File: config.mk
export PLATFORM = asap7
export DESIGN_NAME = capture_sequencer
export DESIGN_NICKNAME = d
export VERILOG_FILES = /design/src/rtl/capture_sequencer.sv
export SDC_FILE = /design/constraint.sdc
export NUM_CORES = 1
export LEC_CHECK = 0
export ABC_AREA = 1
export ABC_CLOCK_PERIOD_IN_PS = 570
export CAP_MARGIN = 40
export CORE_MARGIN = 2.5
export CORE_UTILIZATION = 40
export CORNER = BC
export CTS_CLUSTER_SIZE = 40
export DETAILED_ROUTE_END_ITERATION = 12
export DONT_BUFFER_PORTS = 1
export SYNTH_ARGS = -nofsm -noshare
export SYNTH_HDL_FRONTEND = slang
export SYNTH_SLANG_ARGS = --single-unit
File: constraint.sdc
# times in ps, capacitances in fF
create_clock -name Clock -period 570 [get_ports Clock]
set_input_delay 85.5 -clock Clock [delete_from_list [all_inputs] [get_ports Clock]]
set_output_delay 85.5 -clock Clock [all_outputs]
set_load 2 [all_outputs]
File: src/rtl/capture_sequencer.sv
// capture_sequencer: runs one ADC capture through DataStorage -- clear, arm, wait for trigger,
// capture N words, then drain them byte-by-byte to the transmitter. All outputs are registered.
module capture_sequencer #(
    parameter int LEN_W          = 16,
    parameter int CLEAR_CYCLES   = 8,
    parameter int TIMEOUT_CYCLES = 65535
) (
    input  logic             Clock,
    input  logic             Reset_n,
    input  logic             Arm,
    input  logic             Abort,
    input  logic             Trigger,
    input  logic [LEN_W-1:0] CaptureLength,
    input  logic             StorageNotFull,
    input  logic             StorageDataReady,
    input  logic             StorageDataValid,
    input  logic [7:0]       StorageData,
    output logic             StorageReset,
    output logic             CaptureEnable,
    output logic             StorageReadEnable,
    output logic [7:0]       TxData,
    output logic             TxValid,
    input  logic             TxReady,
    output logic             Busy,
    output logic             Done,
    output logic             Error,
    output logic             Truncated
);
    localparam int CLR_W = (CLEAR_CYCLES > 1) ? $clog2(CLEAR_CYCLES) : 1;
    localparam int TO_W  = $clog2(TIMEOUT_CYCLES);
    typedef enum logic [2:0] {StIdle, StClear, StArmed, StCapture, StDrain, StDone} stateType;
    stateType         state, stateNext;
    logic [LEN_W-1:0] len, lenNext, wordCnt, wordCntNext;
    logic [LEN_W+1:0] byteCnt, byteCntNext, target;
    logic [CLR_W-1:0] clearCnt, clearCntNext;
    logic [TO_W-1:0]  timeoutCnt, timeoutCntNext;
    logic             trigPrev, trigPrevNext, readPending, readPendingNext, accept;
    logic             readEnableNext, txValidNext, errorNext, truncatedNext;
    logic [7:0]       txDataNext;
    assign accept = TxValid && TxReady;
    assign target = {wordCnt, 2'b00};
    always_ff @(posedge Clock or negedge Reset_n) begin
        if (!Reset_n) begin
            state             <= StIdle;
            len               <= '0;
            wordCnt           <= '0;
            byteCnt           <= '0;
            clearCnt          <= '0;
            timeoutCnt        <= '0;
            trigPrev          <= 1'b0;
            readPending       <= 1'b0;
            StorageReset      <= 1'b0;
            CaptureEnable     <= 1'b0;
            StorageReadEnable <= 1'b0;
            TxData            <= 8'h00;
            TxValid           <= 1'b0;
            Busy              <= 1'b0;
            Done              <= 1'b0;
            Error             <= 1'b0;
            Truncated         <= 1'b0;
        end else begin
            state             <= stateNext;
            len               <= lenNext;
            wordCnt           <= wordCntNext;
            byteCnt           <= byteCntNext;
            clearCnt          <= clearCntNext;
            timeoutCnt        <= timeoutCntNext;
            trigPrev          <= trigPrevNext;
            readPending       <= readPendingNext;
            StorageReset      <= stateNext == StClear;
            CaptureEnable     <= stateNext == StCapture;
            StorageReadEnable <= readEnableNext;
            TxData            <= txDataNext;
            TxValid           <= txValidNext;
            Busy              <= stateNext != StIdle;
            Done              <= stateNext == StDone;
            Error             <= errorNext;
            Truncated         <= truncatedNext;
        end
    end
    always_comb begin
        stateNext       = state;
        lenNext         = len;
        wordCntNext     = wordCnt;
        byteCntNext     = byteCnt;
        clearCntNext    = '0;
        timeoutCntNext  = '0;
        trigPrevNext    = Trigger;
        readPendingNext = readPending;
        readEnableNext  = 1'b0;
        txDataNext      = TxData;
        txValidNext     = TxValid;
        errorNext       = Error;
        truncatedNext   = Truncated;
        case (state)
            StIdle: begin
                if (Arm && !Abort) begin
                    stateNext       = StClear;
                    lenNext         = (CaptureLength == '0) ? LEN_W'(1) : CaptureLength;
                    wordCntNext     = '0;
                    byteCntNext     = '0;
                    readPendingNext = 1'b0;
                    txValidNext     = 1'b0;
                    errorNext       = 1'b0;
                    truncatedNext   = 1'b0;
                end
            end
            StClear: begin
                clearCntNext = clearCnt + CLR_W'(1);
                // Forcing trigPrev high means a Trigger already high on ARMED entry cannot fire.
                if (clearCnt == CLR_W'(CLEAR_CYCLES - 1)) begin
                    stateNext    = StArmed;
                    trigPrevNext = 1'b1;
                end
            end
            StArmed: stateNext = (!trigPrev && Trigger) ? StCapture : StArmed;
            StCapture: begin
                if (!StorageNotFull) begin
                    truncatedNext = 1'b1;
                    stateNext     = StDrain;
                end else begin
                    wordCntNext = wordCnt + LEN_W'(1);
                    stateNext   = (wordCnt == len - LEN_W'(1)) ? StDrain : StCapture;
                end
            end
            StDrain: begin
                byteCntNext    = byteCnt + (LEN_W+2)'(accept);
                timeoutCntNext = accept ? '0 : timeoutCnt + TO_W'(1);
                txValidNext    = TxValid && !TxReady;
                if (readPending && StorageDataValid) begin
                    txDataNext      = StorageData;
                    txValidNext     = 1'b1;
                    readPendingNext = 1'b0;
                end
                // A zero-word (truncated-at-start) capture completes without any byte.
                if (byteCntNext == target) begin
                    stateNext = StDone;
                end else if (!accept && timeoutCnt == TO_W'(TIMEOUT_CYCLES - 1)) begin
                    stateNext       = StIdle;
                    errorNext       = 1'b1;
                    txValidNext     = 1'b0;
                    readPendingNext = 1'b0;
                end else if (StorageDataReady && !readPending && !TxValid) begin
                    readEnableNext  = 1'b1;
                    readPendingNext = 1'b1;
                end
            end
            StDone: stateNext = StIdle;
            default: stateNext = StIdle;
        endcase
        if (Abort && state != StIdle) begin
            stateNext       = StIdle;
            readEnableNext  = 1'b0;
            readPendingNext = 1'b0;
            txValidNext     = 1'b0;
            errorNext       = 1'b0;
        end
    end
endmodule
==> results of run 1 <==
kinds of logic after synthesis:
kind of cell              after synthesis
and+or+nand+nor                       286
buffers and inverters                 145
AOI/OAI and AO/OA                     144
DFF                                    90
xor gates and xnor gates               24
other                                   1
area by class of cell:
| class | count | area [µm²] | share of cell area |
|---|---|---|---|
| Tie cell | 90 | 3.94 | 0.0400 |
| Clock inverter | 4 | 0.583 | 0.00592 |
| Clock buffer | 12 | 1.50 | 0.0153 |
| Sequential cell | 90 | 34.1 | 0.347 |
| Tap cell | 110 | 3.21 | 0.0326 |
| Inverter | 127 | 5.69 | 0.0578 |
| Multi-Input combinational cell | 454 | 49.4 | 0.502 |
worst max-delay path by stage:
stage,startpoint,to,slack [ps],depth (start not counted)
after floorplan,TxReady,StorageReset,272,14
after global placement,Abort,wordCnt[8],256,10
after detailed placement,Abort,wordCnt[8],250,10
after CTS,TxValid,StorageReset,251,13
after global routing,TxValid,StorageReset,234,14
final,TxValid,StorageReset,248,14
Yosys cell counts:
cell         instances  area (µm²)
NOR3x1              13        2.08
OA21x2              19        1.94
XNOR2x2              4       0.642
NOR3x2               2       0.583
AOI211x1             1       0.175
AND3x1              47        4.11
NAND3x1             27        4.33
AO32x1              19        2.22
BUFx3                3       0.262
OR3x2                1       0.102
OR2x2                2       0.175
NAND2x1             67        5.86
NAND2x2              6       0.875
OA211x2              4       0.467
BUFx2               14        1.02
AOI22x1              2       0.292
AND2x2              15        1.31
XOR2x2              17        2.73
XOR2x1               3       0.525
AO21x1              37        3.24
INVx1              124        5.42
BUFx6f               1       0.146
INVx2                2       0.117
TIEHIx1              1      0.0437
AND4x1               7       0.714
NAND3x2              2       0.583
AND2x4               1       0.146
AOI21x1             24        2.80
OR5x1                6       0.700
DFFASRHQNx1         90        34.1
NOR2x2               6       0.875
OR4x1                5       0.510
OAI21x1             34        3.97
NOR2x1              79        6.91
OAI22x1              3       0.437
INVx8                1       0.146
AO22x1               1       0.131
where the power goes:
| part | internal [mW] | switching, mW |
|---|---|---|
| sequential | 0.204 | 0.0356 |
| clock | 0.0705 | 0.0875 |
| combinational | 0.112 | 0.142 |
| total | 0.386 | 0.265 |
routing by layer:
metal,part of all wire,global-route usage,wire [µm]
M7,0,0,0
M5,0.042,0.0191,77
M6,0,0,0
M4,0.091,0.0234,167
M3,0.48,0.107,881
M2,0.39,0.118,715
state kept, by name, indices dropped and copies added (netlist names):
signal	count
Busy	1
Done	1
clearCnt	3
StorageReset	1
TxData	8
TxValid	1
byteCnt	18
Truncated	1
Error	1
CaptureEnable	1
len	16
timeoutCnt	16
trigPrev	1
wordCnt	16
state	3
readPending	1
StorageReadEnable	1
critical path: stages, from the launching register on:
cell	delay, ps
DFFASRHQNx1	77
INVx8	13
NAND3x2	26
NOR2x2	29
NAND3x2	29
OAI21x1	15
INVx1	11
OAI21x1	9
NAND2x1	13
NAND2x1	8
NOR2x1	14
AOI21x1	10
OAI21x1	15
NAND3x1	19
NOR2x2	9
==> results.md, run 1 <==
* Hold Buf Count CTS at 0
* Final wirelength at 1840 µm
* Synth unique cells at 37
* WP data arrival at between 300 and 400 ps
* DP HPWL at 1440 µm
* Synthesized area per cell at about 0.13 µm²
* Core Util, Final at 0.442
* DRT iter0 DRCs at between 150 and 200
* Post-CTS setup repair buffer count at 0
* Capture point of the worst reg-to-reg path: StorageReset
* Pwr/cell area at ~6600 nW/µm²
* F_max at 3110 MHz
* CP Class: reg -> reg
* Critical Path Fanout Max at 8
* Critical Path Source Type: flop
* Dpl cells at 871
* CTS tree: built
* Worst vdd ir at 2060 µV
* Vias after detailed routing at 6114
* Post-DRT Antenna Nets at 0
* Worst Clk Skew at 3.69 ps
* Most common cell after layout, fill and taps aside: INVx1
* Clock buffer count from CTS at 9
* R2R depth at 14
* Min-delay worst type: in -> async
* Rel. slew slack at 0.325
* Vias in the first global route at 5680
* Clk sinks at 90
* Worst path required time at 606 ps
* Final setup viols at 0
* Static leakage at 47.5 nW
* Post-Synthesis Cells at 690
* ANT cells at 0
* Largest net degree at the start of global routing at 91
* Xor and xnor area share after synthesis at 0.0429
* Post-synthesis compound-gate area fraction at 0.173
* Layout area overhead at 8.55%
* Setup total negative slack at 0 ps
* Die area at approximately 400 µm²
* DP Area at around 96 µm²
* DRT Pass-1 Iters at 4
* Fillers at 1136
* MaxCap Viol Count at 0
* Worst R2R Start: TxValid
* Final Hold Fails at 0
* Layout Cells excl Fill at ~890
* Share of layout cells above drive strength 1 at 0.126
* Power, Total at 0.651 mW
* Main combinational cell family by area after synthesis: simple AND/OR/NAND/NOR gates
* # port buffers at 0
* Status: completed
* CORE AREA at 223 µm²
* Resized cells post-CTS at 0
* DR vias/cell at 6.89
* Fin crit share at 0.565
* Fin crit period at 322 ps
* CTS root buf: BUFx4
* Routed len/inst at 2.08 µm
* Slack of the critical path at about 250 ps
* Post-place setup slack at 250 ps
* Clk buf depth at 2
* Site Rows at 55
* Starting Density at 0.407
* Reg2Reg Setup Slack at 248 ps
* All-Layer GR Usage at 0.0549
* Mapped Area at 90.7 µm²
* Post-synthesis adder-cell area fraction at 0
* Htree depth at 3
* Aggregate global routing overflow at 0
* # DRC at 0
* RePlAce Congestion at about 0.57
* Hold Slack at between 20 and 25 ps
* IO Count at 49
* Worst slew pin tran at between 200 and 250 ps
* Die height at 20.1 µm
* Final instance area at 98.5 µm²
* Most frequent cells in the layout: INVx1 (124), DFFASRHQNx1 (90), TIEHIx1 (90), NOR2x1 (79), NAND2x1 (67)
* Register area share after synthesis at 0.376
* Worst-skew pair later-pin latency at 50 ps
* RSZ-0062 raised after global routing: no
* Global-route wire length before repair at a little under 3000 µm
* Yosys reg bits at 90
* Clk pin slew, worst setup/hold paths at 21 ps
* Max Slew Vio Count at 0
* Synth warn at 1
* Crit. End Element: flop
* Die Width at 20.1 µm
* Final nets at 805
* Simple-Gate Fraction of Synth Area at 0.329
(Power assumes the default switching activity.)
==> run 2, diff against run 1 <==
--- a/config.mk
+++ b/config.mk
@@ -6,7 +6,7 @@
 export NUM_CORES = 1
 export LEC_CHECK = 0
 export ABC_AREA = 1
-export ABC_CLOCK_PERIOD_IN_PS = 570
+export ABC_CLOCK_PERIOD_IN_PS = 330
 export CAP_MARGIN = 40
 export CORE_MARGIN = 2.5
 export CORE_UTILIZATION = 40
==> constraint.sdc (replaced) <==
# times in ps, capacitances in fF
create_clock -name Clock -period 330 [get_ports Clock]
set_input_delay 49.5 -clock Clock [delete_from_list [all_inputs] [get_ports Clock]]
set_output_delay 49.5 -clock Clock [all_outputs]
set_load 2 [all_outputs]
==> run 2 against run 1 <==
Net effect: clock skew up 0.58 ps; worst hold slack worse by 19 ps; critical path type unchanged; register-to-register slack worse by 220 ps; sequential share of layout area down 0.47 points; die area unchanged; clock power up 52%.
==> results.md, run 2 (synthesized netlist as in run 1, its figures left out) <==
* Fillers at 1151 (was 1136)
* F_max at 3290 MHz (was 3110 MHz)
* Final Hold Fails at 0 (unchanged)
* Worst Clk Skew at 4.26 ps (was 3.69 ps)
* Post-DRT Antenna Nets at 0 (unchanged)
* Min-delay worst type: in -> reg (was in -> async)
* Die height at 20.1 µm (unchanged)
* Layout area overhead at 10.0% (was 8.55%)
* # port buffers at 0 (unchanged)
* Share of layout cells above drive strength 1 at 0.151 (was 0.126)
* MaxCap Viol Count at 0 (unchanged)
* Status: completed (unchanged)
* Critical Path Fanout Max at 8 (unchanged)
* Largest register by flop count: byteCnt (unchanged)
* Vias after detailed routing at 6252 (was 6114)
* Final instance area at 99.8 µm² (was 98.5 µm²)
* Most frequent cells in the layout: INVx1 (124), DFFASRHQNx1 (90), TIEHIx1 (90), NOR2x1 (79), NAND2x1 (67) (unchanged)
* Layout Cells excl Fill at 910 (was 887)
* All-Layer GR Usage at 0.0559 (was 0.0549)
* Die area at 402 µm² (unchanged)
* Critical Path Source Type: flop (unchanged)
* Crit. End Element: flop (unchanged)
* Aggregate global routing overflow at 0 (unchanged)
* CP Class: reg -> reg (unchanged)
* Rel. slew slack at 0.326 (was 0.325)
* Area occupied by registers at 34.1 µm² (unchanged)
* Hold Slack at 4.61 ps (was 23.5 ps)
* Core Util, Final at 0.448 (was 0.442)
* CP Launch Point: TxValid (unchanged)
* Worst path required time at 367 ps (was 606 ps)
* Site Rows at 55 (unchanged)
* Power, Total at 1.11 mW (was 0.651 mW)
* Worst-skew pair later-pin latency at 50 ps (about the same)
* Most common cell after layout, fill and taps aside: INVx1 (unchanged)
* Htree depth at 3 (unchanged)
* Clk sinks at 90 (unchanged)
* # DRC at 0 (unchanged)
* Worst R2R Start: TxValid (unchanged)
* CORE AREA at 223 µm² (unchanged)
* Largest net degree at the start of global routing at 91 (unchanged)
* CTS root buf: BUFx4 (unchanged)
* Max Slew Vio Count at 0 (unchanged)
* Post-place setup slack at 29.5 ps (was 250 ps)
* Static leakage at 48.6 nW (was 47.5 nW)
* DRT Pass-1 Iters at 4 (unchanged)
* Pwr/cell area at 11100 nW/µm² (was 6610 nW/µm²)
* Worst slew pin tran at 216 ps (about the same)
* DP Area at 96.8 µm² (was 96.4 µm²)
* Critical hold path startpoint: StorageNotFull
* IO Count at 49 (unchanged)
* DR vias/cell at 6.87 (was 6.89)
* Clk buf depth at 2 (unchanged)
* M2 Wirelength at 695 µm (was 715 µm)
* DP HPWL at 1430 µm (was 1440 µm)
* DRT iter0 DRCs at 151 (was 152)
* Dpl cells at 876 (was 871)
* M4 WL post-DR at 193 µm (was 167 µm)
* ANT cells at 0 (unchanged)
* Clock buffer count from CTS at 9 (unchanged)
* Final nets at 828 (was 805)
* Die Width at 20.1 µm (unchanged)
* Fin crit share at 0.921 (was 0.565)
* Routed len/inst at 2.05 µm (was 2.08 µm)
* RePlAce Congestion at 0.560 (was 0.566)
* Worst vdd ir at 3920 µV (was 2060 µV)
* Clk pin slew, worst setup/hold paths at 21 ps (about the same)
* Max layer used: M5 (unchanged)
* Global-route wire length before repair at 2990 µm (was 2910 µm)
* M3 wire length at 910 µm (was 881 µm)
* Final setup viols at 0 (unchanged)
* Area of the multi-input gates at 49.4 µm² (unchanged)
* Slack of the critical path at 26.0 ps (was 248 ps)
* Fin crit period at 304 ps (was 322 ps)
* Vias in the first global route at 5925 (was 5680)
* Starting Density at 0.407 (unchanged)
* Max reg flops at 18 (unchanged)
* RSZ-0062 raised after global routing: no (unchanged)
* WP data arrival at 341 ps (was 358 ps)
* Setup total negative slack at 0 ps (unchanged)
* Final wirelength at 1860 µm (was 1840 µm)
* CTS tree: built (unchanged)
run 2: cell type report:
class                           count  area share
Clock buffer                       13      0.0131
Tie cell                           90      0.0394
Sequential cell                    90       0.342
Inverter                          127      0.0570
Timing Repair Buffer               23      0.0186
Clock inverter                      3     0.00278
Tap cell                          110      0.0321
Multi-Input combinational cell    454       0.495
run 2: critical path, cell delays in order (launching register included):
cell and delay [ps]:
DFFASRHQNx1 54, BUFx3 22, INVx8 7, NAND3x2 22
NOR2x2 29, NAND2x1 24, OAI21x1 16, INVx2 8
OAI21x1 8, NAND2x1 13, NAND2x1 9, NOR3x1 16
AOI21x1 12, OAI21x1 15, NAND3x1 19, NOR2x2 9
run 2: layer usage:
| metal | vias up | track usage |
|---|---|---|
| M1 | 2367 | - |
| M2 | 3522 | 0.121 |
| M3 | 323 | 0.111 |
| M4 | 40 | 0.0249 |
| M5 | 0 | 0.0155 |
| M6 | 0 | 0 |
| M7 | - | 0 |
run 2: timing repair:
item	4_1_cts	5_1_grt
setup endpoints to repair	0	0
hold buffers	17	1
endpoints found under the hold margin	106	3
setup buffers	0	0
run 2: final timing paths:
path,end,slack [ps],cells after the start
setup / recovery,Done,26,15
hold / removal,Truncated,5,2
setup reg to reg,Done,26,15
hold reg to reg,Error,39,1
max in group asynchronous,byteCnt[6],246,2
min in group asynchronous,timeoutCnt[13],12,2
run 2: report_power, final:
| group | internal [mW] | switching (mW) | total, mW |
|---|---|---|---|
| sequential | 0.352 | 0.0621 | 0.414 |
| clock | 0.0966 | 0.144 | 0.240 |
| combinational | 0.198 | 0.255 | 0.454 |
| total | 0.647 | 0.461 | 1.11 |
==> run 3, diff against run 2 <==
--- a/config.mk
+++ b/config.mk
@@ -5,7 +5,7 @@
 export SDC_FILE = /design/constraint.sdc
 export NUM_CORES = 1
 export LEC_CHECK = 0
-export ABC_AREA = 1
+export ABC_AREA = 0
 export ABC_CLOCK_PERIOD_IN_PS = 330
 export CAP_MARGIN = 40
 export CORE_MARGIN = 2.5
@@ -14,6 +14,7 @@
 export CTS_CLUSTER_SIZE = 40
 export DETAILED_ROUTE_END_ITERATION = 12
 export DONT_BUFFER_PORTS = 1
+export RECOVER_POWER = 100
 export SYNTH_ARGS = -nofsm -noshare
 export SYNTH_HDL_FRONTEND = slang
 export SYNTH_SLANG_ARGS = --single-unit
==> run 3 against run 2 <==
Net effect: the flow now finishes with violations (max-slew violations); non-clock buffer count is 18 higher; sequential power is 3% higher; clock power is 8% higher; maximum frequency is 2.1% lower; final cell count is 7.9% lower; total power is 1.2% lower; critical path depth is 6 lower; combinational power is 9.7% lower; worst hold slack better by 1.2 ps; cell area is 4.1% lower; largest cell class unchanged; clock-buffer cell count is 2 lower.
==> results.md, run 3 <==
* Status: finished, violations left (was completed)
* Failing checks: max-slew violations
* # DRC at 0 (unchanged)
* Power, Total at 1.10 mW (was 1.11 mW)
* Top-count cell post-synth: DFFASRHQNx1 (was INVx1)
* Htree depth at 3 (unchanged)
* DRT Pass-1 Iters at 3 (was 4)
* Largest register by flop count: byteCnt (unchanged)
* Share of layout cells above drive strength 1 at 0.243 (was 0.151)
* Static leakage at 49.7 nW (was 48.6 nW)
* WP data arrival at 347 ps (was 341 ps)
* Crit. End Element: flop (unchanged)
* Site Rows at 53 (was 55)
* Worst path required time at 367 ps (about the same)
* CP Class: reg -> reg (unchanged)
* Clk sinks at 90 (unchanged)
* CORE AREA at 209 µm² (was 223 µm²)
* Worst slew pin tran at 464 ps (was 216 ps)
* Fin crit period at 310 ps (was 304 ps)
* CTS tree: built (unchanged)
* Fillers at 1060 (was 1151)
* Post-synth top cells: DFFASRHQNx1 (90), AO21x1 (56), AND3x1 (50), INVx1 (49), NOR2x1 (38) (was INVx1 (124), DFFASRHQNx1 (90), NOR2x1 (79), NAND2x1 (67), AND3x1 (47))
* Die Width at 19.7 µm (was 20.1 µm)
* Post-place setup slack at 29.8 ps (was 29.5 ps)
* Fin crit share at 0.941 (was 0.921)
* M2 Wirelength at 721 µm (was 695 µm)
* Rel. slew slack at -0.450 (was 0.326)
* Clock buffer count from CTS at 9 (unchanged)
* Final Hold Fails at 0 (unchanged)
* MaxCap Viol Count at 0 (unchanged)
* Vias after detailed routing at 6043 (was 6252)
* Dominant synthesized flop cell: DFFASRHQNx1 (unchanged)
* RePlAce Congestion at 0.545 (was 0.560)
* Worst Clk Skew at 4.78 ps (was 4.26 ps)
* Max Slew Vio Count at 71 (was 0)
* Post-Synthesis Cells at 618 (was 690)
* Clk buf depth at 2 (unchanged)
* ANT cells at 0 (unchanged)
* Min-delay worst type: in -> reg (unchanged)
* Aggregate global routing overflow at 0 (unchanged)
* Post-synth top area share at 0.395 (was 0.376)
* Vias in the first global route at 5501 (was 5925)
* Global-route wire length before repair at 2900 µm (was 2990 µm)
* Clk pin slew, worst setup/hold paths at 21 ps (about the same)
* Worst vdd ir at 2570 µV (was 3920 µV)
* Synth warn at 1 (unchanged)
* M4 WL post-DR at 172 µm (was 193 µm)
* Final wirelength at 1840 µm (was 1860 µm)
* Yosys reg bits at 90 (unchanged)
* Pwr/cell area at 11400 nW/µm² (was 11100 nW/µm²)
* F_max at 3220 MHz (was 3290 MHz)
* IO Count at 49 (unchanged)
* Setup total negative slack at 0 ps (unchanged)
* DP HPWL at 1400 µm (was 1430 µm)
* Routed len/inst at 2.20 µm (was 2.05 µm)
* Synthesized area per cell at 0.140 µm² (was 0.131 µm²)
* Mapped Area at 86.5 µm² (was 90.7 µm²)
* Area leader, netlist: DFFASRHQNx1 (unchanged)
* CTS root buf: BUFx4 (unchanged)
* Synth top area cells: DFFASRHQNx1 (39%), XNOR2x2 (5.7%), AO21x1 (5.7%), AND3x1 (5.1%), NOR2x1 (3.8%) (was DFFASRHQNx1 (38%), NOR2x1 (7.6%), NAND2x1 (6.5%), INVx1 (6.0%), NAND3x1 (4.8%))
* Critical Path Source Type: flop (unchanged)
* Max reg flops at 18 (unchanged)
* DRT iter0 DRCs at 148 (was 151)
* Register area share after synthesis at 0.395 (was 0.376)
* Layout area overhead at 10.7% (was 10.0%)
* Final nets at 760 (was 828)
* Worst-skew pair later-pin latency at 51 ps (was 50 ps)
* Final setup viols at 0 (unchanged)
* # port buffers at 0 (unchanged)
* Starting Density at 0.413 (was 0.407)
* Area occupied by registers at 34.1 µm² (unchanged)
* Largest net degree at the start of global routing at 91 (unchanged)
* Critical Path Fanout Max at 9 (was 8)
* Slack of the critical path at 19.5 ps (was 26.0 ps)
* Fraction of registers with async set/reset at 1.00 (unchanged)
* DR vias/cell at 7.21 (was 6.87)
* Area of the multi-input gates at 47.4 µm² (was 49.4 µm²)
* RSZ-0062 raised after global routing: no (unchanged)
* Post-DRT Antenna Nets at 0 (unchanged)
* Post-CTS setup repair buffer count at 0 (unchanged)
* M3 wire length at 919 µm (was 910 µm)
* Die area at 388 µm² (was 402 µm²)
* Most frequent cells in the layout: DFFASRHQNx1 (90), TIEHIx1 (90), AO21x1 (56), AND3x1 (50), INVx1 (49) (was INVx1 (124), DFFASRHQNx1 (90), TIEHIx1 (90), NOR2x1 (79), NAND2x1 (67))
* Hold Buf Count CTS at 18 (was 17)
* Synth unique cells at 40 (was 37)
* All-Layer GR Usage at 0.0577 (was 0.0559)
* Die height at 19.7 µm (was 20.1 µm)
run 3: power by group:
part	leakage (nW)	switching [mW]	total [mW]	internal (mW)
clock	1.38	0.150	0.259	0.109
sequential	9.30	0.0780	0.427	0.349
combinational	39.0	0.194	0.410	0.216
run 3: cells by family (layout without fill, tap and decap cells):
kind of cell / Yosys count / in the layout / synth area share
AO/OA/AOI/OAI: 134 / 134 / 0.172
XOR/XNOR: 46 / 46 / 0.0853
flip-flops: 90 / 90 / 0.395
buffers and inverters: 82 / 107 / 0.0567
other: 1 / 90 / 0.000506
AND/OR/NAND/NOR: 265 / 265 / 0.291
run 3: worst max-delay path: stages, from the launching register on:
cell and delay, ps:
DFFASRHQNx1 45, OR4x1 30, OR4x1 50, BUFx2 31, XNOR2x2 24, AND4x1 20, AND5x1 30, AND4x2 29
OA21x2 20, OR3x2 13
run 3: metal layers:
layer  GRT usage  part of all wire  vias up
M1             -                 -     2296
M2         0.129              0.39     3419
M3         0.117              0.50      300
M4        0.0242             0.093       28
M5       0.00978             0.015        0
M6             0                 0        0
M7             0                 0        -
run 3: through the flow:
stage          hold slack, ps  utilization  std cells  area (µm²)
2_1_floorplan            32.6            -        707        90.4
5_1_grt                  2.80        0.457        838        95.7
3_3_place_gp             40.5        0.443        803        92.7
4_1_cts                  4.55        0.458        837        95.8
3_5_place_dp             40.4        0.443        803        92.7
6_report                 5.83        0.457        838        95.7
run 3: path summary, 6_finish.rpt:
kind,to,slack (ps),start,cells after the start
min,TxData[2],6,StorageData[2],2
max reg2reg,Busy,20,byteCnt[5],9
min in group asynchronous,timeoutCnt[7],30,Reset_n,2
max in group asynchronous,wordCnt[0],154,Reset_n,2
min reg2reg,Error,45,Error,1
max,Busy,20,byteCnt[5],9
run 3: layout make-up:
cell class | instances | area share
tie | 90 | 0.0411
multi-input combinational | 445 | 0.495
clock buffer | 11 | 0.0139
timing repair buffer | 41 | 0.0335
sequential | 90 | 0.356
clock inverter | 5 | 0.00442
inverter | 50 | 0.0230
tap | 106 | 0.0323
